This run uses the ASAP7 PDK with modified .lib files. The gates' delay, capacitance and power values were changed, so the results differ from those of the original ASAP7. The other PDK files (.lef, .gds, wire RC) are unchanged.

<file path="src/rtl/trigger_word.sv">
// trigger_word: multi-bit debug trigger with per-bit modes, AND/OR combine,
// a consecutive-match threshold and a two-stage aligned data pass-through.
//
// Optional feature macro: TRIGGER_WORD_AUTO_REARM_EN
//   undefined: after a trigger the FSM parks in DONE until the next arm.
//   defined:   DONE becomes HOLDOFF; the FSM re-arms itself after
//              holdoff_cycles cycles (or at once on arm).
//
// Ports:
//   clk                  single clock
//   rst_n                synchronous reset, ACTIVE-HIGH despite the name
//   arm                  single-cycle arm/restart request
//   trigger_pattern      compare pattern for match/mismatch modes
//   trigger_mode         3 bits per data bit: 000 mask, 001 match,
//                        010 mismatch, 011 rising, 100 falling,
//                        101 both edges, 110/111 reserved (never hit)
//   combine_op           0 = AND of unmasked bits, 1 = OR of unmasked bits
//   match_cnt_thr        consecutive hits required (0 behaves as 1)
//   holdoff_cycles       re-arm delay (auto-rearm build only)
//   trigger_data(_vld)   input sample stream
//   trigger_hit          registered combined hit for the aligned sample
//   trigger_succeed      one-cycle trigger pulse
//   trigger_armed        high while the FSM is ARMED
//   trigger_data_out(_vld) input stream delayed by 2 cycles
module trigger_word #(
    parameter int WIDTH     = 8,
    parameter int CNT_W     = 8,
    parameter int HOLDOFF_W = 8
) (
    input  logic                 clk,
    input  logic                 rst_n,
    input  logic                 arm,
    input  logic [WIDTH-1:0]     trigger_pattern,
    input  logic [3*WIDTH-1:0]   trigger_mode,
    input  logic                 combine_op,
    input  logic [CNT_W-1:0]     match_cnt_thr,
    input  logic [HOLDOFF_W-1:0] holdoff_cycles,
    input  logic [WIDTH-1:0]     trigger_data,
    input  logic                 trigger_data_vld,
    output logic                 trigger_hit,
    output logic                 trigger_succeed,
    output logic                 trigger_armed,
    output logic [WIDTH-1:0]     trigger_data_out,
    output logic                 trigger_data_out_vld
);

`ifdef TRIGGER_WORD_AUTO_REARM_EN
    typedef enum logic [1:0] {S_IDLE, S_ARMED, S_HOLDOFF} state_t;
`else
    typedef enum logic [1:0] {S_IDLE, S_ARMED, S_DONE} state_t;
`endif

    state_t           r_state, w_state_nxt;
    logic [CNT_W-1:0] r_cnt, w_cnt_nxt;
    logic [WIDTH-1:0] r_d1, r_prev;
    logic             r_d1_vld;
    logic [WIDTH-1:0] w_bit_hit, w_bit_care;
    logic             w_comb, w_hit, w_fire, w_terminal;
    logic [CNT_W:0]   w_cnt_p1;
    logic [CNT_W-1:0] w_cnt_sat, w_thr_eff;

`ifdef TRIGGER_WORD_AUTO_REARM_EN
    logic [HOLDOFF_W-1:0] r_hold, w_hold_nxt;
`else
    logic w_unused_holdoff;
    assign w_unused_holdoff = ^holdoff_cycles;
`endif

    // Edges compare the sample in d1 with the last *valid* sample, so invalid
    // gaps neither create nor hide an edge.
    for (genvar i = 0; i < WIDTH; i++) begin : g_bit
        logic [2:0] w_mode;
        assign w_mode        = trigger_mode[3*i +: 3];
        assign w_bit_care[i] = |w_mode;
        assign w_bit_hit[i]  = (w_mode == 3'b001) ? (r_d1[i] == trigger_pattern[i]) :
                               (w_mode == 3'b010) ? (r_d1[i] != trigger_pattern[i]) :
                               (w_mode == 3'b011) ? (!r_prev[i] && r_d1[i])         :
                               (w_mode == 3'b100) ? (r_prev[i] && !r_d1[i])         :
                               (w_mode == 3'b101) ? (r_prev[i] != r_d1[i])          : 1'b0;
    end

    // A fully masked word always hits; reserved modes count as unmasked misses.
    assign w_comb = ~|w_bit_care | (combine_op ? |(w_bit_hit & w_bit_care)
                                               : &(w_bit_hit | ~w_bit_care));
    assign w_hit  = w_comb & r_d1_vld;

    // Compare count+1 one bit wider so the comparison itself never wraps.
    assign w_thr_eff  = (match_cnt_thr == '0) ? CNT_W'(1) : match_cnt_thr;
    assign w_cnt_p1   = {1'b0, r_cnt} + (CNT_W+1)'(1);
    assign w_terminal = w_cnt_p1 >= {1'b0, w_thr_eff};
    assign w_cnt_sat  = (&r_cnt) ? r_cnt : w_cnt_p1[CNT_W-1:0];

    // A terminal hit takes priority over a simultaneous arm.
    always_comb begin
        w_state_nxt = r_state;
        w_cnt_nxt   = r_cnt;
        w_fire      = 1'b0;
`ifdef TRIGGER_WORD_AUTO_REARM_EN
        w_hold_nxt  = r_hold;
`endif
        case (r_state)
            S_IDLE: begin
                if (arm) begin
                    w_state_nxt = S_ARMED;
                    w_cnt_nxt   = '0;
                end
            end
            S_ARMED: begin
                if (w_hit && w_terminal) begin
                    w_fire    = 1'b1;
                    w_cnt_nxt = '0;
`ifdef TRIGGER_WORD_AUTO_REARM_EN
                    w_state_nxt = S_HOLDOFF;
                    w_hold_nxt  = holdoff_cycles;
`else
                    w_state_nxt = S_DONE;
`endif
                end else if (arm) begin
                    w_cnt_nxt = '0;
                end else if (r_d1_vld) begin
                    w_cnt_nxt = w_hit ? w_cnt_sat : '0;
                end
            end
`ifdef TRIGGER_WORD_AUTO_REARM_EN
            S_HOLDOFF: begin
                if (arm || r_hold == '0) begin
                    w_state_nxt = S_ARMED;
                    w_cnt_nxt   = '0;
                end else begin
                    w_hold_nxt = r_hold - HOLDOFF_W'(1);
                end
            end
`else
            S_DONE: begin
                if (arm) begin
                    w_state_nxt = S_ARMED;
                    w_cnt_nxt   = '0;
                end
            end
`endif
            default: w_state_nxt = S_IDLE;
        endcase
    end

    always_ff @(posedge clk) begin
        if (rst_n) begin
            r_state              <= S_IDLE;
            r_cnt                <= '0;
            r_d1                 <= '0;
            r_d1_vld             <= 1'b0;
            r_prev               <= '0;
            trigger_hit          <= 1'b0;
            trigger_succeed      <= 1'b0;
            trigger_armed        <= 1'b0;
            trigger_data_out     <= '0;
            trigger_data_out_vld <= 1'b0;
        end else begin
            r_state              <= w_state_nxt;
            r_cnt                <= w_cnt_nxt;
            r_d1                 <= trigger_data;
            r_d1_vld             <= trigger_data_vld;
            r_prev               <= r_d1_vld ? r_d1 : r_prev;
            trigger_hit          <= w_hit;
            trigger_succeed      <= w_fire;
            trigger_armed        <= (w_state_nxt == S_ARMED);
            trigger_data_out     <= r_d1;
            trigger_data_out_vld <= r_d1_vld;
        end
    end

`ifdef TRIGGER_WORD_AUTO_REARM_EN
    always_ff @(posedge clk) begin
        if (rst_n) r_hold <= '0;
        else       r_hold <= w_hold_nxt;
    end
`endif

endmodule

</file>
<file path="config.mk">
export PLATFORM = asap7
export DESIGN_NAME = trigger_word
export DESIGN_NICKNAME = d
export VERILOG_FILES = /design/src/rtl/trigger_word.sv
export SDC_FILE = /design/constraint.sdc
export NUM_CORES = 1
export LEC_CHECK = 0
export ABC_AREA = 0
export BUFFER_PORTS_ARGS = -buffer_cell BUFx3_ASAP7_75t_R
export CAP_MARGIN = 20
export CORE_MARGIN = 2.5
export CORE_UTILIZATION = 59
export CORNER = TC
export CTS_CLUSTER_DIAMETER = 8
export CTS_CLUSTER_SIZE = 10
export DETAILED_ROUTE_END_ITERATION = 10
export GPL_ROUTABILITY_DRIVEN = 0
export PLACE_DENSITY = 0.95
export SLEW_MARGIN = 20
export SYNTH_ARGS = -nofsm -noshare
export SYNTH_HDL_FRONTEND = slang
export SYNTH_SLANG_ARGS = --single-unit
export TC_NLDM_LIB_FILES = /design/modified/asap7sc7p5t_AO_RVT_TT_nldm_211120.lib /design/modified/asap7sc7p5t_INVBUF_RVT_TT_nldm_220122.lib /design/modified/asap7sc7p5t_OA_RVT_TT_nldm_211120.lib /design/modified/asap7sc7p5t_SIMPLE_RVT_TT_nldm_211120.lib /design/modified/asap7sc7p5t_SEQ_RVT_TT_nldm_220123.lib
</file>
<file path="constraint.sdc">
# times in ps, capacitances in fF
create_clock -name clk -period 780 [get_ports clk]
set_input_delay 117 -clock clk [delete_from_list [all_inputs] [get_ports clk]]
set_output_delay 117 -clock clk [all_outputs]
set_load 1 [all_outputs]
</file>
<file path="asap7_excerpts/config.mk">
# Some lines of asap7/config.mk
# A value set with ?= is a default, which the design's own settings replace.
export DONT_USE_CELLS          = *x1p*_ASAP7* *xp*_ASAP7*
export DONT_USE_CELLS          += SDF* ICG*
export PLACE_DENSITY ?= 0.60
export MIN_ROUTING_LAYER       ?= M2
export MIN_CLK_ROUTING_LAYER   ?= M4
export MAX_ROUTING_LAYER       ?= M7
</file>
<file path="asap7_excerpts/tech.lef">
# Some lines of asap7/lef/asap7_tech_1x_201209.lef
LAYER M1
  TYPE ROUTING ;
  DIRECTION VERTICAL ;
  PITCH 0.036 ;
  WIDTH 0.018 ;
END M1
LAYER M2
  TYPE ROUTING ;
  DIRECTION HORIZONTAL ;
  WIDTH 0.018 ;
  PITCH 0.045 0.036 ;
END M2
LAYER M3
  TYPE ROUTING ;
  DIRECTION VERTICAL ;
  PITCH 0.036 ;
  WIDTH 0.018 ;
END M3
LAYER M4
  TYPE ROUTING ;
  DIRECTION HORIZONTAL ;
  PITCH 0.048 ;
  WIDTH 0.024 ;
END M4
LAYER M5
  TYPE ROUTING ;
  DIRECTION VERTICAL ;
  PITCH 0.048 ;
  WIDTH 0.024 ;
END M5
LAYER M6
  TYPE ROUTING ;
  DIRECTION HORIZONTAL ;
  PITCH 0.064 ;
  WIDTH 0.032 ;
END M6
LAYER M7
  TYPE ROUTING ;
  DIRECTION VERTICAL ;
  PITCH 0.064 ;
  WIDTH 0.032 ;
  TYPE ROUTING ;
  DIRECTION VERTICAL ;
END M7
# Some lines of asap7/lef/asap7sc7p5t_28_R_1x_220121a.lef
SITE asap7sc7p5t
  CLASS CORE ;
  SIZE 0.054 BY 0.270 ;
END asap7sc7p5t
</file>
<file path="asap7_excerpts/setRC.tcl">
# Some lines of asap7/setRC.tcl
# kohm/um and fF/um, for estimates until the routed wires are extracted.
set_layer_rc -layer M2 -resistance 4.62311E-02 -capacitance 1.84542E-01
set_layer_rc -layer M3 -resistance 3.63251E-02 -capacitance 1.53955E-01
set_layer_rc -layer M4 -resistance 2.03083E-02 -capacitance 1.89434E-01
set_layer_rc -layer M5 -resistance 1.93005E-02 -capacitance 1.71593E-01
set_layer_rc -layer M6 -resistance 1.18619E-02 -capacitance 1.76146E-01
set_layer_rc -layer M7 -resistance 1.25311E-02 -capacitance 1.47030E-01
set_wire_rc -signal -resistance 3.23151E-02 -capacitance 1.73323E-01
set_wire_rc -clock -resistance 5.13971E-02 -capacitance 1.44549E-01
</file>
<file path="asap7_excerpts/modified/cells.lib">
/* Modified .lib (not the original ASAP7 values) */
/* An excerpt, not the whole library; the values are the modified ones that the flow read. Cells:
   for some kinds of gate, the type with the most instances after synthesis (run 1). It also covers
   part of the worst setup path after layout (run 1). Some of that path's arcs have their delay
   table, with only the index points near the path's slews and loads. Where several tables fit an
   arc's edges, the slowest sets its delay; tables that set no delay on this path are left out. The
   other tables are samples, cut to their first index points. Units and nominal conditions, the same
   in each file, are given once. Other cells, attributes and tables are omitted. */
/* /design/modified/asap7sc7p5t_AO_RVT_TT_nldm_211120.lib (modified) */
library (asap7sc7p5t_AO_RVT_TT_nldm_211120) {
  delay_model : table_lookup;
  capacitive_load_unit (1,ff);
  leakage_power_unit : "1pW";
  time_unit : "1ps";
  voltage_unit : "1V";
  input_threshold_pct_fall : 50;
  input_threshold_pct_rise : 50;
  nom_voltage : 0.7;
  output_threshold_pct_fall : 50;
  output_threshold_pct_rise : 50;
  slew_lower_threshold_pct_fall : 10;
  slew_lower_threshold_pct_rise : 10;
  slew_upper_threshold_pct_fall : 90;
  slew_upper_threshold_pct_rise : 90;
  lu_table_template (delay_template_7x7_x1) {
    variable_1 : input_net_transition;
    variable_2 : total_output_net_capacitance;
  }
  cell (AO211x2_ASAP7_75t_R) {
    area : 0.23328;
    pin (Y) {
      direction : output;
      function : "(A1 * A2) + (B) + (C)";
      max_capacitance : 92.16;
      timing () {
        related_pin : "B";
        timing_sense : positive_unate;
        timing_type : combinational;
        when : "(A1 * !A2 * !C)";
        cell_rise (delay_template_7x7_x1) {
          index_1 ("20, 40, 80");
          index_2 ("5.76, 11.52");
          values ( \
            "32.6017, 42.7059", \
            "38.1423, 48.2486", \
            "46.852, 56.9966" \
          );
        }
      }
    }
    pin (A1) {
      direction : input;
      capacitance : 0.705629;
    }
    pin (A2) {
      direction : input;
      capacitance : 0.664864;
    }
    pin (B) {
      direction : input;
      capacitance : 0.639705;
    }
    pin (C) {
      direction : input;
      capacitance : 0.670698;
    }
  }
  cell (AO21x1_ASAP7_75t_R) {
    area : 0.08748;
    leakage_power () {
      value : 54.5999;
    }
    pin (Y) {
      direction : output;
      function : "(A1 * A2) + (B)";
      max_capacitance : 46.08;
      timing () {
        related_pin : "B";
        timing_sense : positive_unate;
        timing_type : combinational;
        when : "(!A1 * A2)";
        cell_rise (delay_template_7x7_x1) {
          index_1 ("20, 40");
          index_2 ("0.72, 1.44");
          values ( \
            "15.8954, 18.5615", \
            "19.4615, 22.1699" \
          );
        }
      }
    }
    pin (A1) {
      direction : input;
      capacitance : 0.4337;
    }
    pin (A2) {
      direction : input;
      capacitance : 0.444616;
    }
    pin (B) {
      direction : input;
      capacitance : 0.445175;
    }
  }
  cell (AOI21x1_ASAP7_75t_R) {
    area : 0.11664;
    pin (Y) {
      direction : output;
      function : "(!A1 * !B) + (!A2 * !B)";
      max_capacitance : 23.04;
      timing () {
        related_pin : "A2";
        timing_sense : negative_unate;
        timing_type : combinational;
        cell_fall (delay_template_7x7_x1) {
          index_1 ("10, 20");
          index_2 ("0.36, 0.72");
          values ( \
            "6.79941, 7.76111", \
            "8.32772, 9.42981" \
          );
        }
      }
    }
    pin (A1) {
      direction : input;
      capacitance : 0.867766;
    }
    pin (A2) {
      direction : input;
      capacitance : 0.751365;
    }
    pin (B) {
      direction : input;
      capacitance : 0.884809;
    }
  }
}
/* /design/modified/asap7sc7p5t_INVBUF_RVT_TT_nldm_220122.lib (modified) */
library (asap7sc7p5t_INVBUF_RVT_TT_nldm_211120) {
  lu_table_template (delay_template_7x7_x1) {
    variable_1 : input_net_transition;
    variable_2 : total_output_net_capacitance;
  }
  power_lut_template (power_template_7x7_x1) {
    variable_1 : input_transition_time;
    variable_2 : total_output_net_capacitance;
  }
  cell (BUFx2_ASAP7_75t_R) {
    area : 0.0729;
    leakage_power () {
      value : 107.777;
    }
    pin (Y) {
      direction : output;
      function : "A";
      max_capacitance : 92.16;
      timing () {
        related_pin : "A";
        timing_sense : positive_unate;
        timing_type : combinational;
        cell_rise (delay_template_7x7_x1) {
          index_1 ("5, 10, 20");
          index_2 ("1.44, 2.88");
          values ( \
            "15.9394, 19.0601", \
            "17.6125, 20.6677", \
            "20.6532, 23.729" \
          );
        }
      }
    }
    pin (A) {
      direction : input;
      capacitance : 0.42208;
    }
  }
  cell (INVx1_ASAP7_75t_R) {
    area : 0.04374;
    leakage_power () {
      value : 24.0446;
    }
    pin (Y) {
      direction : output;
      function : "!A";
      max_capacitance : 46.08;
      timing () {
        related_pin : "A";
        timing_sense : negative_unate;
        timing_type : combinational;
        cell_rise (delay_template_7x7_x1) {
          index_1 ("5, 10, 20");
          index_2 ("0.72, 1.44");
          values ( \
            "4.90408, 6.98729", \
            "6.17655, 8.24729", \
            "8.23117, 10.8407" \
          );
        }
      }
      internal_power () {
        related_pin : "A";
        rise_power (power_template_7x7_x1) {
          index_1 ("5, 10, 20");
          index_2 ("0.72, 1.44");
          values ( \
            "0.133734, 0.137233", \
            "0.127861, 0.131162", \
            "0.125802, 0.127888" \
          );
        }
      }
    }
    pin (A) {
      direction : input;
      capacitance : 0.675722;
    }
  }
}
/* /design/modified/asap7sc7p5t_OA_RVT_TT_nldm_211120.lib (modified) */
library (asap7sc7p5t_OA_RVT_TT_nldm_211120) {
  lu_table_template (delay_template_7x7_x1) {
    variable_1 : input_net_transition;
    variable_2 : total_output_net_capacitance;
  }
  cell (OA211x2_ASAP7_75t_R) {
    area : 0.11664;
    leakage_power () {
      value : 158.446;
    }
    pin (Y) {
      direction : output;
      function : "(A1 * B * C) + (A2 * B * C)";
      max_capacitance : 92.16;
      timing () {
        related_pin : "A1";
        timing_sense : positive_unate;
        timing_type : combinational;
        cell_rise (delay_template_7x7_x1) {
          index_1 ("5, 10");
          index_2 ("1.44, 2.88, 5.76");
          values ( \
            "20.0579, 23.25, 28.5796", \
            "21.1322, 24.3283, 29.6515" \
          );
        }
      }
    }
    pin (A1) {
      direction : input;
      capacitance : 0.483211;
    }
    pin (A2) {
      direction : input;
      capacitance : 0.511739;
    }
    pin (B) {
      direction : input;
      capacitance : 0.389874;
    }
    pin (C) {
      direction : input;
      capacitance : 0.400409;
    }
  }
}
/* /design/modified/asap7sc7p5t_SIMPLE_RVT_TT_nldm_211120.lib (modified) */
library (asap7sc7p5t_SIMPLE_RVT_TT_nldm_211120) {
  lu_table_template (delay_template_7x7_x1) {
    variable_1 : input_net_transition;
    variable_2 : total_output_net_capacitance;
  }
  power_lut_template (power_template_7x7_x1) {
    variable_1 : input_transition_time;
    variable_2 : total_output_net_capacitance;
  }
  cell (AND2x2_ASAP7_75t_R) {
    area : 0.08748;
    leakage_power () {
      value : 109.344;
    }
    pin (Y) {
      direction : output;
      function : "(A * B)";
      max_capacitance : 92.16;
      timing () {
        related_pin : "A";
        timing_sense : positive_unate;
        timing_type : combinational;
        cell_rise (delay_template_7x7_x1) {
          index_1 ("5, 10, 20");
          index_2 ("1.44, 2.88, 5.76");
          values ( \
            "12.754, 15.1059, 19.192", \
            "13.5491, 15.8938, 19.9956", \
            "15.0643, 17.405, 21.4963" \
          );
        }
      }
    }
    pin (A) {
      direction : input;
      capacitance : 0.473659;
    }
    pin (B) {
      direction : input;
      capacitance : 0.515796;
    }
  }
  cell (NAND2x1_ASAP7_75t_R) {
    area : 0.08748;
    leakage_power () {
      value : 59.3031;
    }
    pin (Y) {
      direction : output;
      function : "(!A) + (!B)";
      max_capacitance : 46.08;
      timing () {
        related_pin : "A";
        timing_sense : negative_unate;
        timing_type : combinational;
        cell_rise (delay_template_7x7_x1) {
          index_1 ("5, 10");
          index_2 ("0.72, 1.44, 2.88");
          values ( \
            "5.49986, 7.07089, 10.1351", \
            "6.40902, 8.03162, 11.0856" \
          );
        }
      }
    }
    pin (A) {
      direction : input;
      capacitance : 1.0694;
    }
    pin (B) {
      direction : input;
      capacitance : 1.06956;
    }
  }
  cell (NOR2x1_ASAP7_75t_R) {
    area : 0.08748;
    leakage_power () {
      value : 40.2108;
    }
    pin (Y) {
      direction : output;
      function : "(!A * !B)";
      max_capacitance : 46.08;
      timing () {
        related_pin : "A";
        timing_sense : negative_unate;
        timing_type : combinational;
        cell_rise (delay_template_7x7_x1) {
          index_1 ("5, 10, 20");
          index_2 ("0.72, 1.44");
          values ( \
            "6.55228, 8.53302", \
            "7.6138, 9.61018", \
            "9.2992, 11.5207" \
          );
        }
      }
      internal_power () {
        related_pin : "B";
        rise_power (power_template_7x7_x1) {
          index_1 ("5, 10, 20");
          index_2 ("0.72, 1.44");
          values ( \
            "0.136849, 0.139531", \
            "0.13251, 0.136637", \
            "0.129531, 0.13173" \
          );
        }
      }
    }
    pin (A) {
      direction : input;
      capacitance : 0.86117;
    }
    pin (B) {
      direction : input;
      capacitance : 0.874775;
    }
  }
  cell (OR2x2_ASAP7_75t_R) {
    area : 0.08748;
    pin (Y) {
      direction : output;
      function : "(A) + (B)";
      max_capacitance : 92.16;
      timing () {
        related_pin : "B";
        timing_sense : positive_unate;
        timing_type : combinational;
        cell_fall (delay_template_7x7_x1) {
          index_1 ("10, 20");
          index_2 ("1.44, 2.88, 5.76");
          values ( \
            "21.6888, 24.7703, 29.8952", \
            "24.5895, 27.6715, 32.8008" \
          );
        }
      }
    }
    pin (A) {
      direction : input;
      capacitance : 0.471247;
    }
    pin (B) {
      direction : input;
      capacitance : 0.484311;
    }
  }
  cell (OR4x1_ASAP7_75t_R) {
    area : 0.10206;
    leakage_power () {
      value : 71.0615;
    }
    pin (Y) {
      direction : output;
      function : "(A) + (B) + (C) + (D)";
      max_capacitance : 46.08;
    }
    pin (A) {
      direction : input;
      capacitance : 0.554443;
    }
    pin (B) {
      direction : input;
      capacitance : 0.513225;
    }
    pin (C) {
      direction : input;
      capacitance : 0.509433;
    }
    pin (D) {
      direction : input;
      capacitance : 0.527526;
    }
  }
  cell (OR5x1_ASAP7_75t_R) {
    area : 0.11664;
    pin (Y) {
      direction : output;
      function : "(A) + (B) + (C) + (D) + (E)";
      max_capacitance : 46.08;
      timing () {
        related_pin : "B";
        timing_sense : positive_unate;
        timing_type : combinational;
        cell_fall (delay_template_7x7_x1) {
          index_1 ("20, 40, 80");
          index_2 ("2.88, 5.76");
          values ( \
            "49.7366, 60.4211", \
            "53.6243, 64.304", \
            "61.0019, 71.8799" \
          );
        }
      }
    }
    pin (A) {
      direction : input;
      capacitance : 0.480495;
    }
    pin (B) {
      direction : input;
      capacitance : 0.43679;
    }
    pin (C) {
      direction : input;
      capacitance : 0.435246;
    }
    pin (D) {
      direction : input;
      capacitance : 0.435831;
    }
    pin (E) {
      direction : input;
      capacitance : 0.470528;
    }
  }
  cell (XNOR2x1_ASAP7_75t_R) {
    area : 0.17496;
    pin (Y) {
      direction : output;
      function : "(A * B) + (!A * !B)";
      max_capacitance : 46.08;
      timing () {
        related_pin : "B";
        timing_sense : positive_unate;
        timing_type : combinational;
        when : "A";
        cell_fall (delay_template_7x7_x1) {
          index_1 ("20, 40, 80");
          index_2 ("1.44, 2.88, 5.76");
          values ( \
            "25.3718, 29.8631, 38.3898", \
            "31.2748, 35.8582, 44.3829", \
            "39.4571, 44.0716, 52.6136" \
          );
        }
      }
    }
    pin (A) {
      direction : input;
      capacitance : 1.20045;
    }
    pin (B) {
      direction : input;
      capacitance : 1.19792;
    }
  }
  cell (XOR2x2_ASAP7_75t_R) {
    area : 0.16038;
    leakage_power () {
      value : 198.615;
    }
    pin (Y) {
      direction : output;
      function : "(A * !B) + (!A * B)";
      max_capacitance : 92.16;
    }
    pin (A) {
      direction : input;
      capacitance : 0.727461;
    }
    pin (B) {
      direction : input;
      capacitance : 0.767904;
    }
  }
}
/* /design/modified/asap7sc7p5t_SEQ_RVT_TT_nldm_220123.lib (modified) */
library (asap7sc7p5t_SEQ_RVT_TT_nldm_220123) {
  lu_table_template (delay_template_7x7) {
    variable_1 : input_net_transition;
    variable_2 : total_output_net_capacitance;
  }
  power_lut_template (passive_power_template_7x1) {
    variable_1 : input_transition_time;
  }
  cell (DFFHQNx1_ASAP7_75t_R) {
    area : 0.2916;
    leakage_power () {
      value : 158.519;
    }
    pin (QN) {
      direction : output;
      function : "IQN";
      max_capacitance : 46.08;
      timing () {
        related_pin : "CLK";
        timing_sense : non_unate;
        timing_type : rising_edge;
        cell_fall (delay_template_7x7) {
          index_1 ("20, 40");
          index_2 ("5.76, 11.52");
          values ( \
            "66.4542, 84.4055", \
            "71.3522, 89.3168" \
          );
        }
      }
    }
    pin (CLK) {
      direction : input;
      capacitance : 0.446252;
      internal_power () {
        when : "(!D * !QN)";
        fall_power (passive_power_template_7x1) {
          index_1 ("5, 10");
          values ( \
            "0.424639, 0.4221" \
          );
        }
      }
    }
    pin (D) {
      direction : input;
      capacitance : 0.525293;
    }
    ff (IQN,IQNN) {
      clocked_on : "CLK";
      next_state : "!D";
    }
  }
}
</file>
The following results are with the modified .lib, not the original.
[Use of the excerpt's cells after synthesis (run 1)]
Instances and area
  INVx1: number 64, area of all instances 2.799 um^2
  DFFHQNx1: number 38, area of all instances 11.081 um^2
  NOR2x1: number 27, area of all instances 2.362 um^2
  AND2x2: number 22, area of all instances 1.925 um^2
  OR4x1: number 20, area of all instances 2.041 um^2
  NAND2x1: number 19, area of all instances 1.662 um^2
  OA211x2: number 18, area of all instances 2.100 um^2
  BUFx2: number 14, area of all instances 1.021 um^2
  AO21x1: number 13, area of all instances 1.137 um^2
  XOR2x2: number 7, area of all instances 1.123 um^2
  OR2x2: number 6, area of all instances 0.525 um^2
  XNOR2x1: number 3, area of all instances 0.525 um^2
  AOI21x1: number 3, area of all instances 0.350 um^2
  AO211x2: number 2, area of all instances 0.467 um^2
  OR5x1: number 2, area of all instances 0.233 um^2
  types not in the excerpt (16): number 93, area of all instances 10.119 um^2
  all cells: number 351, area of all instances 39.468 um^2

[Slew, load and delay along the final worst setup path (run 1)]
Loads are pin plus wire capacitance. Wire resistance can move a delay away from a plain table lookup.
Launch
  path kind: flip-flop to flip-flop
  clock arrival at the launching flip-flop: 48.7 ps
Arc by arc
  DFFHQNx1: timing arc CLK to QN, transitions rise to fall, input wire delay 0.0 ps, input transition 35.7 ps, fanout 9, load 6.28 fF, arc delay 71.6 ps, output arrival 120.4 ps
  OR5x1: timing arc B to Y, transitions fall to fall, input wire delay 0.7 ps, input transition 50.8 ps, fanout 5, load 3.80 fF, arc delay 58.9 ps, output arrival 180.0 ps
  XNOR2x1: timing arc B to Y, transitions fall to fall, input wire delay 0.2 ps, input transition 35.4 ps, fanout 3, load 1.93 fF, arc delay 31.4 ps, output arrival 211.6 ps
  AO221x1: timing arc A2 to Y, transitions fall to fall, input wire delay 0.1 ps, input transition 22.1 ps, fanout 2, load 1.01 fF, arc delay 29.9 ps, output arrival 241.7 ps
  OR2x2: timing arc B to Y, transitions fall to fall, input wire delay 0.1 ps, input transition 12.1 ps, fanout 1, load 0.57 fF, arc delay 20.4 ps, output arrival 262.2 ps
  AO21x1: timing arc B to Y, transitions fall to fall, input wire delay 0.0 ps, input transition 7.4 ps, fanout 1, load 1.05 fF, arc delay 19.6 ps, output arrival 281.8 ps
  AOI22x1: timing arc B1 to Y, transitions fall to rise, input wire delay 0.1 ps, input transition 10.4 ps, fanout 2, load 1.70 fF, arc delay 15.4 ps, output arrival 297.3 ps
  AO211x2: timing arc B to Y, transitions rise to rise, input wire delay 0.3 ps, input transition 21.2 ps, fanout 8, load 5.94 fF, arc delay 33.0 ps, output arrival 330.5 ps
  AO21x1: timing arc B to Y, transitions rise to rise, input wire delay 0.2 ps, input transition 28.4 ps, fanout 1, load 0.87 fF, arc delay 17.9 ps, output arrival 348.6 ps
  AOI21x1: timing arc A2 to Y, transitions rise to fall, input wire delay 0.1 ps, input transition 10.4 ps, fanout 1, load 0.69 fF, arc delay 7.7 ps, output arrival 356.4 ps
At the end point
  data arrival time: 356.5 ps
  data required time: 825.9 ps
  setup slack: 469.4 ps

The following results are with the modified .lib, not the original.
==> reports/results.ini, run 1 <==
[worst_setup_path]
r2r_end=r_cnt[7]$_SDFFE_PP0P_
rrSetupSlack_ps=469
r2r-start=r_cnt[1]$_SDFFE_PP0P_
cp.arrival_ps=356
cp-start-kind=flip-flop
ff2ff_path_depth=9
crit_fanout=9
cp.required_ps=826
critPathCaptureType=flip-flop
crit_type=flip-flop to flip-flop

[layout]
diodes=0
fin_util_pct=72.34
n_fill_cell=356
final_cell_area_um2=45.88
drive_gt1_share_pct=33.83
num-nets-final=465
area_growth_pct=16.25

[sta]
final-setup-viol-count=0
setup_slack_ps=469.4
fin_skew_ps=5.669
min_period_ps=310.6
hold_viol=0
relSlewSlack_pct=49.70
slew_violations=0
tns_ps=0
max_slew.worst_pin.slew_ps=161.0
timing.fmax_mhz=3219
fin_crit_sh_pct=39.82
fin_hold_ws_ps=41.09
grt_setup_unrepaired=false

[clock_tree]
cts_resized=0
cts_root_buf=BUFx2
clk_path_buf_depth=2
numCtsBuffers=5
cts_tree=done
clock_sinks=38
htreeDepth=2
postCtsSetupRepairBufs=0
insertion_delay_ps=49
cts_hold_buf=0
path_clk_slew_ps=36

[power]
swShare_pct=34.41
power.density_mw_per_mm2=2244
p_int_uw=67.50
power_frac_comb_pct=26.9
switchingPower_uw=35.43
vdd_ir_drop_max_uv=779.0
p_seq_share_pct=45.5
power_frac_clock_pct=27.7
p_leak_uw=0.02770

[yosys]
syn_area_um2=39.47
avgSynthCellArea_um2=0.1124
yosysWarnings=1
postSynthNetCount=412
synthCells=351
synthDistinctLibCells=31
synth_seq_cells=38
yosysSeqAreaShare_pct=28.08

[routing]
wl_m3_um=389
wl_m4_um=94
firstDrtPassIters=4
wirelength_um=852
detail-route-antenna-nets=0
remaining_drc_errors=0
first_iter_violations=132
vias=3234
routed_via_density=6.985
wl_per_cell_um=1.840
drt-m2-wl_um=292

[die]
start_util_pct=62.23
core_area_um2=63.42
die_area_um2=173.7
chipHeight_um=13.18
io_pins=73
die_width_um=13.18
rows=29

[grt]
grt_max_degree=23
grt_pass1_vias=3047
track_usage_pct=5.814
grt_pass1_wl_mm=1.370
overflow=0

[placement]
dpl-instance-area_um2=45.24
port_buffers=64
dp_hpwl_um=695.7
dpl_worst_slack_ps=424.5

[worst_hold_path]
hp-start=r_d1[1]$_SDFF_PP0_
hold_class=flip-flop to flip-flop
worstHoldPathCells=1
hold_path_end=trigger_data_out[1]$_SDFF_PP0_

[run_status]
outcome=finished clean

[run]
maxCapViolCount=0

==> cell usage after synthesis <==
library cell	number	area, µm²
NAND2x1	19	1.662
OAI21x1	1	0.1166
NOR3x1	2	0.3208
AND2x2	22	1.925
BUFx6f	2	0.2916
XNOR2x1	3	0.5249
AO22x1	9	1.181
BUFx2	14	1.021
AOI22x1	1	0.1458
DFFHQNx1	38	11.08
OR3x1	20	1.750
OR5x1	2	0.2333
OR2x2	6	0.5249
AO211x2	2	0.4666
AOI21x1	3	0.3499
BUFx3	1	0.08748
OA22x2	2	0.2916
AO221x1	7	1.021
AND4x1	13	1.327
AND3x1	18	1.575
OAI22x1	3	0.4374
NOR2x1	27	2.362
OA21x2	7	0.7144
AO32x1	5	0.5832
INVx1	64	2.799
AO21x1	13	1.137
XOR2x2	7	1.123
BUFx4f	1	0.1166
XNOR2x2	1	0.1604
OA211x2	18	2.100
OR4x1	20	2.041
==> worst max path at each step <==
stage,startpoint,to,cells past startpoint
floorplan,trigger_mode[8],r_state[0]$_SDFF_PP0_,11
global placement,trigger_mode[23],r_state[0]$_SDFF_PP0_,10
detailed placement,trigger_mode[23],r_state[0]$_SDFF_PP0_,10
CTS,r_cnt[1]$_SDFFE_PP0P_,r_cnt[7]$_SDFFE_PP0P_,9
global route,r_cnt[1]$_SDFFE_PP0P_,r_cnt[7]$_SDFFE_PP0P_,9
finish,r_cnt[1]$_SDFFE_PP0P_,r_cnt[7]$_SDFFE_PP0P_,9
==> cell type report <==
type                       instances  area (µm²)  area share [%]
multi-input combinational        231       24.07           52.46
tap                               58       1.691           3.686
sequential                        38       11.08           24.15
clock inverter                     2      0.1312          0.2860
clock buffer                       6      0.5103           1.112
inverter                          64       2.799           6.101
timing repair buffer              64       5.599           12.20
==> per-stage QoR <==
stage          total power, µW  instances
2_1_floorplan            66.57        351
3_3_place_gp             75.49        455
3_5_place_dp             76.14        455
4_1_cts                  102.9        463
5_1_grt                  106.1        463
6_report                 103.0        463
==> cells in the final DEF (no fill, tap or decap), types with 9 or more instances in the layout <==
cell type,n
AO21x1,13
INVx1,64
NOR2x1,27
DFFHQNx1,38
OR4x1,20
OA211x2,18
AND3x1,18
OR3x1,20
AND2x2,22
AND4x1,13
NAND2x1,19
BUFx3,64
AO22x1,9
==> power groups by stage <==
stage                     combinational, µW  clock [µW]  sequential (µW)
final                                  27.7        28.5             46.8
after global routing                   29.1        30.1             47.0
after CTS                              27.6        28.5             46.8
after detailed placement               27.6           0             48.6
after global placement                 27.0           0             48.5
after floorplan                        19.3           0             47.3
==> sequential cells by signal, indices dropped and copies added, names as in the netlist <==
name	flops
r_state	2
r_cnt	8
trigger_data_out_vld	1
trigger_hit	1
trigger_succeed	1
r_d1_vld	1
trigger_data_out	8
r_d1	8
r_prev	8
==> routing by layer <==
layer / GRT usage (%) / share of wire [%] / up-vias
M1: - / - / 1314
M2: 11.27 / 34 / 1666
M3: 11.16 / 46 / 198
M4: 2.734 / 11 / 52
M5: 3.309 / 8.9 / 4
M6: 0 / 0 / 0
M7: 0 / 0 / -
==> worst max-delay path, stage by stage, from the launching register on <==
cell and delay [ps]:
DFFHQNx1 72, OR5x1 59, XNOR2x1 31, AO221x1 30, OR2x2 20, AO21x1 20
AOI22x1 15, AO211x2 33, AO21x1 18, AOI21x1 8
==> kinds of logic (layout without fill, tap and decap cells) <==
family / after synthesis / in the layout / share of synthesized area [%]
DFF: 38 / 38 / 28.08
buffers and inverters: 82 / 136 / 10.93
AOI/OAI and AO/OA: 71 / 71 / 21.65
and+or+nand+nor: 149 / 149 / 34.76
xor gates and xnor gates: 11 / 11 / 4.581
No activity file was read; power rests on OpenSTA's default activity.
==> run 2, diff against run 1 <==
- CORE_UTILIZATION: 59 -> 50
- PLACE_DENSITY: 0.95 -> 0.89
- clock period: 780 -> 280 ps (I/O delays scaled with it)
The following results are with the modified .lib, not the original.
==> run 2 against run 1 <==
  * The run now ends with negative setup slack unresolved
  * Non-clock buffer count grew 28
  * Total power increased to 2.8 times the previous value
  * Critical path depth unchanged
  * Via count is 0.87% higher
  * Largest cell class unchanged
  * Utilization fell by 8.5 points
  * Flip-flop and latch count unchanged
  * Setup slack worse by 470 ps
  * Sequential power grew to 2.8 times the previous value
  * Clock skew up 0.41 ps
  * Worst hold slack worse by 26 ps
  * Die area is 11% higher
==> reports/results.ini, run 2 (synthesis gave the netlist of run 1 again) <==
[routing]
firstDrtPassIters=4  ; unchanged
routed_via_density=6.563  ; -6.0%
remaining_drc_errors=0  ; unchanged
first_iter_violations=79  ; -40%
detail-route-antenna-nets=0  ; unchanged
wirelength_um=857  ; +0.59%
vias=3262  ; +0.87%
wl_per_cell_um=1.724  ; -6.3%

[die]
die_width_um=13.88  ; +5.4%
core_area_um2=76.05  ; +20%
start_util_pct=51.90  ; -10 points
rows=32  ; +10%
chipHeight_um=13.88  ; +5.4%
io_pins=73  ; unchanged
die_area_um2=192.8  ; +11%

[worst_setup_path]
r2r-start=r_cnt[2]$_SDFFE_PP0P_
cp.arrival_ps=329  ; -27 ps
path_cells=OR5x1 -> XNOR2x1 -> AO221x1 -> OR2x2 -> AO21x1 -> AOI22x1 -> AO211x2 -> OR3x1 -> AOI21x1
critPathCaptureType=flip-flop
crit_type=flip-flop to flip-flop
cp-start-kind=flip-flop
cpPeakStageDelay_ps=55  ; -17 ps
cp.required_ps=325  ; -501 ps
critPathSlowestCell=DFFHQNx1
path_buf_inv=0  ; unchanged
crit_fanout=8  ; -1
critical-path-top-delay-family=compound AO/OA/AOI/OAI gates
startpoint=r_cnt[2]$_SDFFE_PP0P_

[run_status]
outcome=complete, but fails checks
violations=negative setup slack

[layout]
n_fill_cell=430  ; +21%
drive_gt1_share_pct=38.11  ; +4.3 points
area_growth_pct=22.94
multi_input_area_um2=24.07  ; unchanged
final_common_cell=BUFx3
diodes=0  ; unchanged
num-nets-final=493  ; +6.0%
final_cell_mix=BUFx3, INVx1, DFFHQNx1
final_cells=497  ; +7.3%
register_area_um2=11.08  ; unchanged

[clock_tree]
insertion_delay_ps=48  ; about the same
htreeDepth=2  ; unchanged
clk_path_buf_depth=2  ; unchanged
numCtsBuffers=5  ; unchanged
path_clk_slew_ps=34  ; -2 ps
cts_root_buf=BUFx2
cts_tree=done
clock_sinks=38  ; unchanged

[placement]
dp.cells=479  ; +5.3%
dp_hpwl_um=719.9  ; +3.5%
port_buffers=64  ; unchanged
dpl_worst_slack_ps=-5.040  ; -429.5 ps

[sta]
max_slew.worst_pin.slew_ps=98.57  ; -62.40 ps
grt_setup_unrepaired=true
setup_slack_ps=-4.209  ; -473.6 ps
slew_violations=0  ; unchanged
fin_crit_sh_pct=101.5  ; +62 points
min_period_ps=284.2  ; -26.42 ps
final-setup-viol-count=4  ; +4
timing.fmax_mhz=3519  ; +9.3%
tns_ps=-11.86  ; -11.86 ps
relSlewSlack_pct=69.20  ; +19 points
fin_skew_ps=6.080  ; +0.4108 ps
hold_viol=0  ; unchanged

[power]
power.density_mw_per_mm2=5957  ; +170%
p_leak_uw=0.03088  ; +11%
vdd_ir_drop_max_uv=1944  ; +150%

[grt]
overflow=0  ; unchanged
grt_max_degree=23  ; unchanged
grt_pass1_wl_mm=1.371  ; about the same
track_usage_pct=5.316  ; -0.50 points
grt_pass1_vias=3176  ; +4.2%

[worst_hold_path]
hold_class=input port to flip-flop
hp-start=trigger_data[0]

[run]
maxCapViolCount=0  ; unchanged

==> run 2: repair_timing <==
item,CTS,global route
endpoints found under the hold margin,4,5
pin swaps,6,5
resized for setup,0,0
hold buffers,4,5
endpoints found under the setup margin,8,10
setup buffers,1,0
cloned,0,0
==> run 2: worst min-delay path: stages <==
cell	delay (ps)
BUFx2	14
BUFx3	14
AND2x2	11
==> run 2: metal layers <==
| metal | wire (µm) | global-route usage [%] |
|---|---|---|
| M5 | 75 | 3.460 |
| M7 | 0 | 0 |
| M3 | 398 | 10.50 |
| M2 | 302 | 10.01 |
| M6 | 0 | 0 |
| M4 | 81 | 2.054 |
==> run 2: stage by stage <==
| step | utilization, % | power [µW] | hold slack (ps) | instance area, µm² |
|---|---|---|---|---|
| after floorplan | - | 185.4 | 43.43 | 39.51 |
| after global placement | 61.94 | 213.0 | 46.37 | 47.11 |
| after detailed placement | 61.94 | 214.7 | 46.53 | 47.11 |
| after CTS | 63.32 | 289.9 | 0.3363 | 48.16 |
| after global routing | 63.80 | 301.0 | 10.77 | 48.52 |
| final | 63.80 | 289.0 | 14.91 | 48.52 |
==> run 2: path summary, 6_finish.rpt <==
check,to,slack [ps],cells after the start
max,r_cnt[3]$_SDFFE_PP0P_,-4,9
min,r_d1[0]$_SDFF_PP0_,15,3
max reg2reg,r_cnt[3]$_SDFFE_PP0P_,-4,9
min reg2reg,trigger_data_out[2]$_SDFF_PP0_,45,1
==> run 2: cell type report <==
type | instances | area share, %
multi-input cells | 231 | 49.61
inverters | 64 | 5.769
clock inverters | 1 | 0.1202
well taps | 64 | 3.846
repair buffers | 92 | 16.56
clock buffers | 7 | 1.262
flip-flops and latches | 38 | 22.84
==> run 2: power breakdown <==
| part | switching [µW] | total [µW] | leakage [µW] | internal [µW] |
|---|---|---|---|---|
| registers | 6.41 | 129 | 0.00587 | 122 |
| logic | 38.6 | 82.7 | 0.0245 | 44.1 |
| clock network | 49.1 | 77.5 | 0.000549 | 28.4 |
| total | 94.1 | 289 | 0.0309 | 195 |
==> run 3, diff against run 2 <==
- CORE_MARGIN: 2.5 -> 1.5
The following results are with the modified .lib, not the original.
==> run 3 against run 2 <==
  * The run still ends with negative setup slack unresolved
  * Highest routed layer unchanged
  * Setup slack better by 0.87 ps
  * Largest power group unchanged
  * Maximum frequency up 0.31%
  * Routed wire length down 6.0%
  * Largest cell class unchanged
  * Worst hold slack worse by 0.72 ps
==> reports/results.ini, run 3 (synthesis gave the netlist of run 1 again) <==
[routing]
vias=3302  ; +1.2%
wirelength_um=806  ; -6.0%
first_iter_violations=49  ; -38%
wl_per_cell_um=1.622  ; -6.0%
routed_via_density=6.644  ; +1.2%
detail-route-antenna-nets=0  ; unchanged
remaining_drc_errors=0  ; unchanged
firstDrtPassIters=2  ; -2

[sta]
fin_skew_ps=4.507  ; -1.574 ps
relSlewSlack_pct=69.90  ; +0.70 points
max_slew.worst_pin.slew_ps=96.33  ; -2.240 ps
min_period_ps=283.3  ; -0.8725 ps
final-setup-viol-count=6  ; +2
timing.fmax_mhz=3529  ; +0.31%
setup_slack_ps=-3.336  ; +0.8725 ps
slew_violations=0  ; unchanged
fin_crit_sh_pct=101.2  ; -0.31 points
grt_setup_unrepaired=true
hold_viol=0  ; unchanged

[layout]
drive_gt1_share_pct=38.11  ; unchanged
final_cells=497  ; unchanged
final_cell_area_um2=48.43  ; -0.18%
diodes=0  ; unchanged
n_fill_cell=405  ; -5.8%
num-nets-final=493  ; unchanged
area_growth_pct=22.72
final_common_cell=BUFx3
final_cell_mix=BUFx3, INVx1, DFFHQNx1

[die]
start_util_pct=51.58  ; -0.32 points
rows=32  ; unchanged
die_area_um2=141.2  ; -27%
core_area_um2=76.52  ; +0.61%
chipHeight_um=11.88  ; -14%
io_pins=73  ; unchanged
die_width_um=11.88  ; -14%

[worst_setup_path]
cp-start-kind=flip-flop
cp.required_ps=331  ; +6 ps
cp.depth=9  ; unchanged
ff2ff_path_depth=9  ; unchanged
r2r_end=r_cnt[5]$_SDFFE_PP0P_
critical-path-top-delay-family=compound AO/OA/AOI/OAI gates
path_buf_inv=0  ; unchanged
path_cells=OR5x1 -> XNOR2x1 -> AO221x1 -> OR2x2 -> AO21x1 -> AOI22x1 -> AO211x2 -> OA21x2 -> NOR2x1
cp-endpoint=r_cnt[5]$_SDFFE_PP0P_
critPathCaptureType=flip-flop
cp.arrival_ps=334  ; +5 ps
crit_fanout=8  ; unchanged
rrSetupSlack_ps=-3  ; about the same
critPathSlowestCell=OR5x1
startpoint=r_cnt[2]$_SDFFE_PP0P_
r2r-start=r_cnt[2]$_SDFFE_PP0P_
crit_type=flip-flop to flip-flop
cpPeakStageDelay_ps=58  ; +3 ps

[run]
maxCapViolCount=0  ; unchanged

[clock_tree]
clk_path_buf_depth=2  ; unchanged
htreeDepth=2  ; unchanged
clock_sinks=38  ; unchanged
cts_tree=done
cts_root_buf=BUFx2
numCtsBuffers=5  ; unchanged
path_clk_slew_ps=35  ; +2 ps
cts_resized=0  ; unchanged
insertion_delay_ps=49  ; about the same

[power]
p_seq_share_pct=44.3  ; -0.3 points
power_frac_comb_pct=28.2  ; -0.4 points
power_frac_clock_pct=27.5  ; +0.7 points
p_int_uw=190.9  ; -2.0%
swShare_pct=34.31  ; +1.8 points
p_leak_uw=0.03083  ; -0.16%
vdd_ir_drop_max_uv=1659  ; -15%
power.density_mw_per_mm2=6002  ; +0.76%
switchingPower_uw=99.75  ; +6.0%

[placement]
dp.cells=478  ; -0.21%
dp_hpwl_um=647.6  ; -10%
dpl-instance-area_um2=46.96  ; -0.31%
port_buffers=64  ; unchanged

[grt]
grt_pass1_wl_mm=1.348  ; -1.7%
overflow=0  ; unchanged
track_usage_pct=7.249  ; +1.9 points
grt_max_degree=23  ; unchanged
grt_pass1_vias=3235  ; +1.9%

[worst_hold_path]
hp-start=trigger_data[5]
hold_class=input port to flip-flop

[run_status]
outcome=complete, but fails checks
violations=negative setup slack

[run 3: worst min-delay path by stage]
stage                                                end  slack [ps]  cells after the start
after floorplan                       r_d1[0]$_SDFF_PP0_          43                      1
after global placement    trigger_data_out[5]$_SDFF_PP0_          46                      1
after detailed placement  trigger_data_out[1]$_SDFF_PP0_          46                      1
after CTS                             r_d1[7]$_SDFF_PP0_          12                      3
after global routing               r_state[0]$_SDFF_PP0_          10                      2
final                                 r_d1[5]$_SDFF_PP0_          14                      3
[run 3: timing repair]
item | in CTS | in global routing
setup buffers | 2 | 0
cloned | 0 | 0
endpoints found under the hold margin | 9 | 0
pin swaps | 5 | 4
endpoints found under the setup margin | 9 | 10
hold buffers | 9 | 0
[run 3: metal layers]
layer | track usage, % | vias to the layer above | wire, µm
M1 | - | 1370 | -
M2 | 14.83 | 1709 | 286
M3 | 14.60 | 182 | 384
M4 | 2.388 | 41 | 82
M5 | 3.586 | 0 | 53
M6 | 0 | 0 | 0
M7 | 0 | - | 0
[run 3: per-stage QoR]
stage	power (µW)	util, %	setup TNS (ps)	setup slack (ps)	hold slack, ps
final	290.7	63.30	-15.55	-3.336	14.19
after global routing	302.1	63.30	-103.7	-12.63	9.637
after CTS	291.8	63.30	-13.48	-3.167	11.85
after detailed placement	214.0	61.38	-11.44	-4.012	45.81
after global placement	212.2	61.38	-6.539	-2.772	45.95
after floorplan	185.4	-	-33.42	-13.67	43.43
[run 3: power by group through the flow]
stage               clock [µW]  sequential, µW  combinational (µW)
floorplan                    0             132                53.8
global placement             0             134                78.5
detailed placement           0             134                80.2
CTS                       80.9             129                82.1
global route              86.1             129                86.7
finish                    79.9             129                82.1
[run 3: tightest hold or removal path, stage by stage]
cell and delay [ps]:
BUFx2 14, BUFx3 14, AND2x2 11
[run 3: final cells by class]
class                   instances  area, µm²  share of cell area (%)
repair buffers                 92      7.975                   16.47
well taps                      64      1.866                   3.853
multi-input cells             231      24.07                   49.70
flip-flops and latches         38      11.08                   22.88
clock buffers                   6     0.5103                   1.054
inverters                      64      2.799                   5.780
clock inverters                 2     0.1312                  0.2709
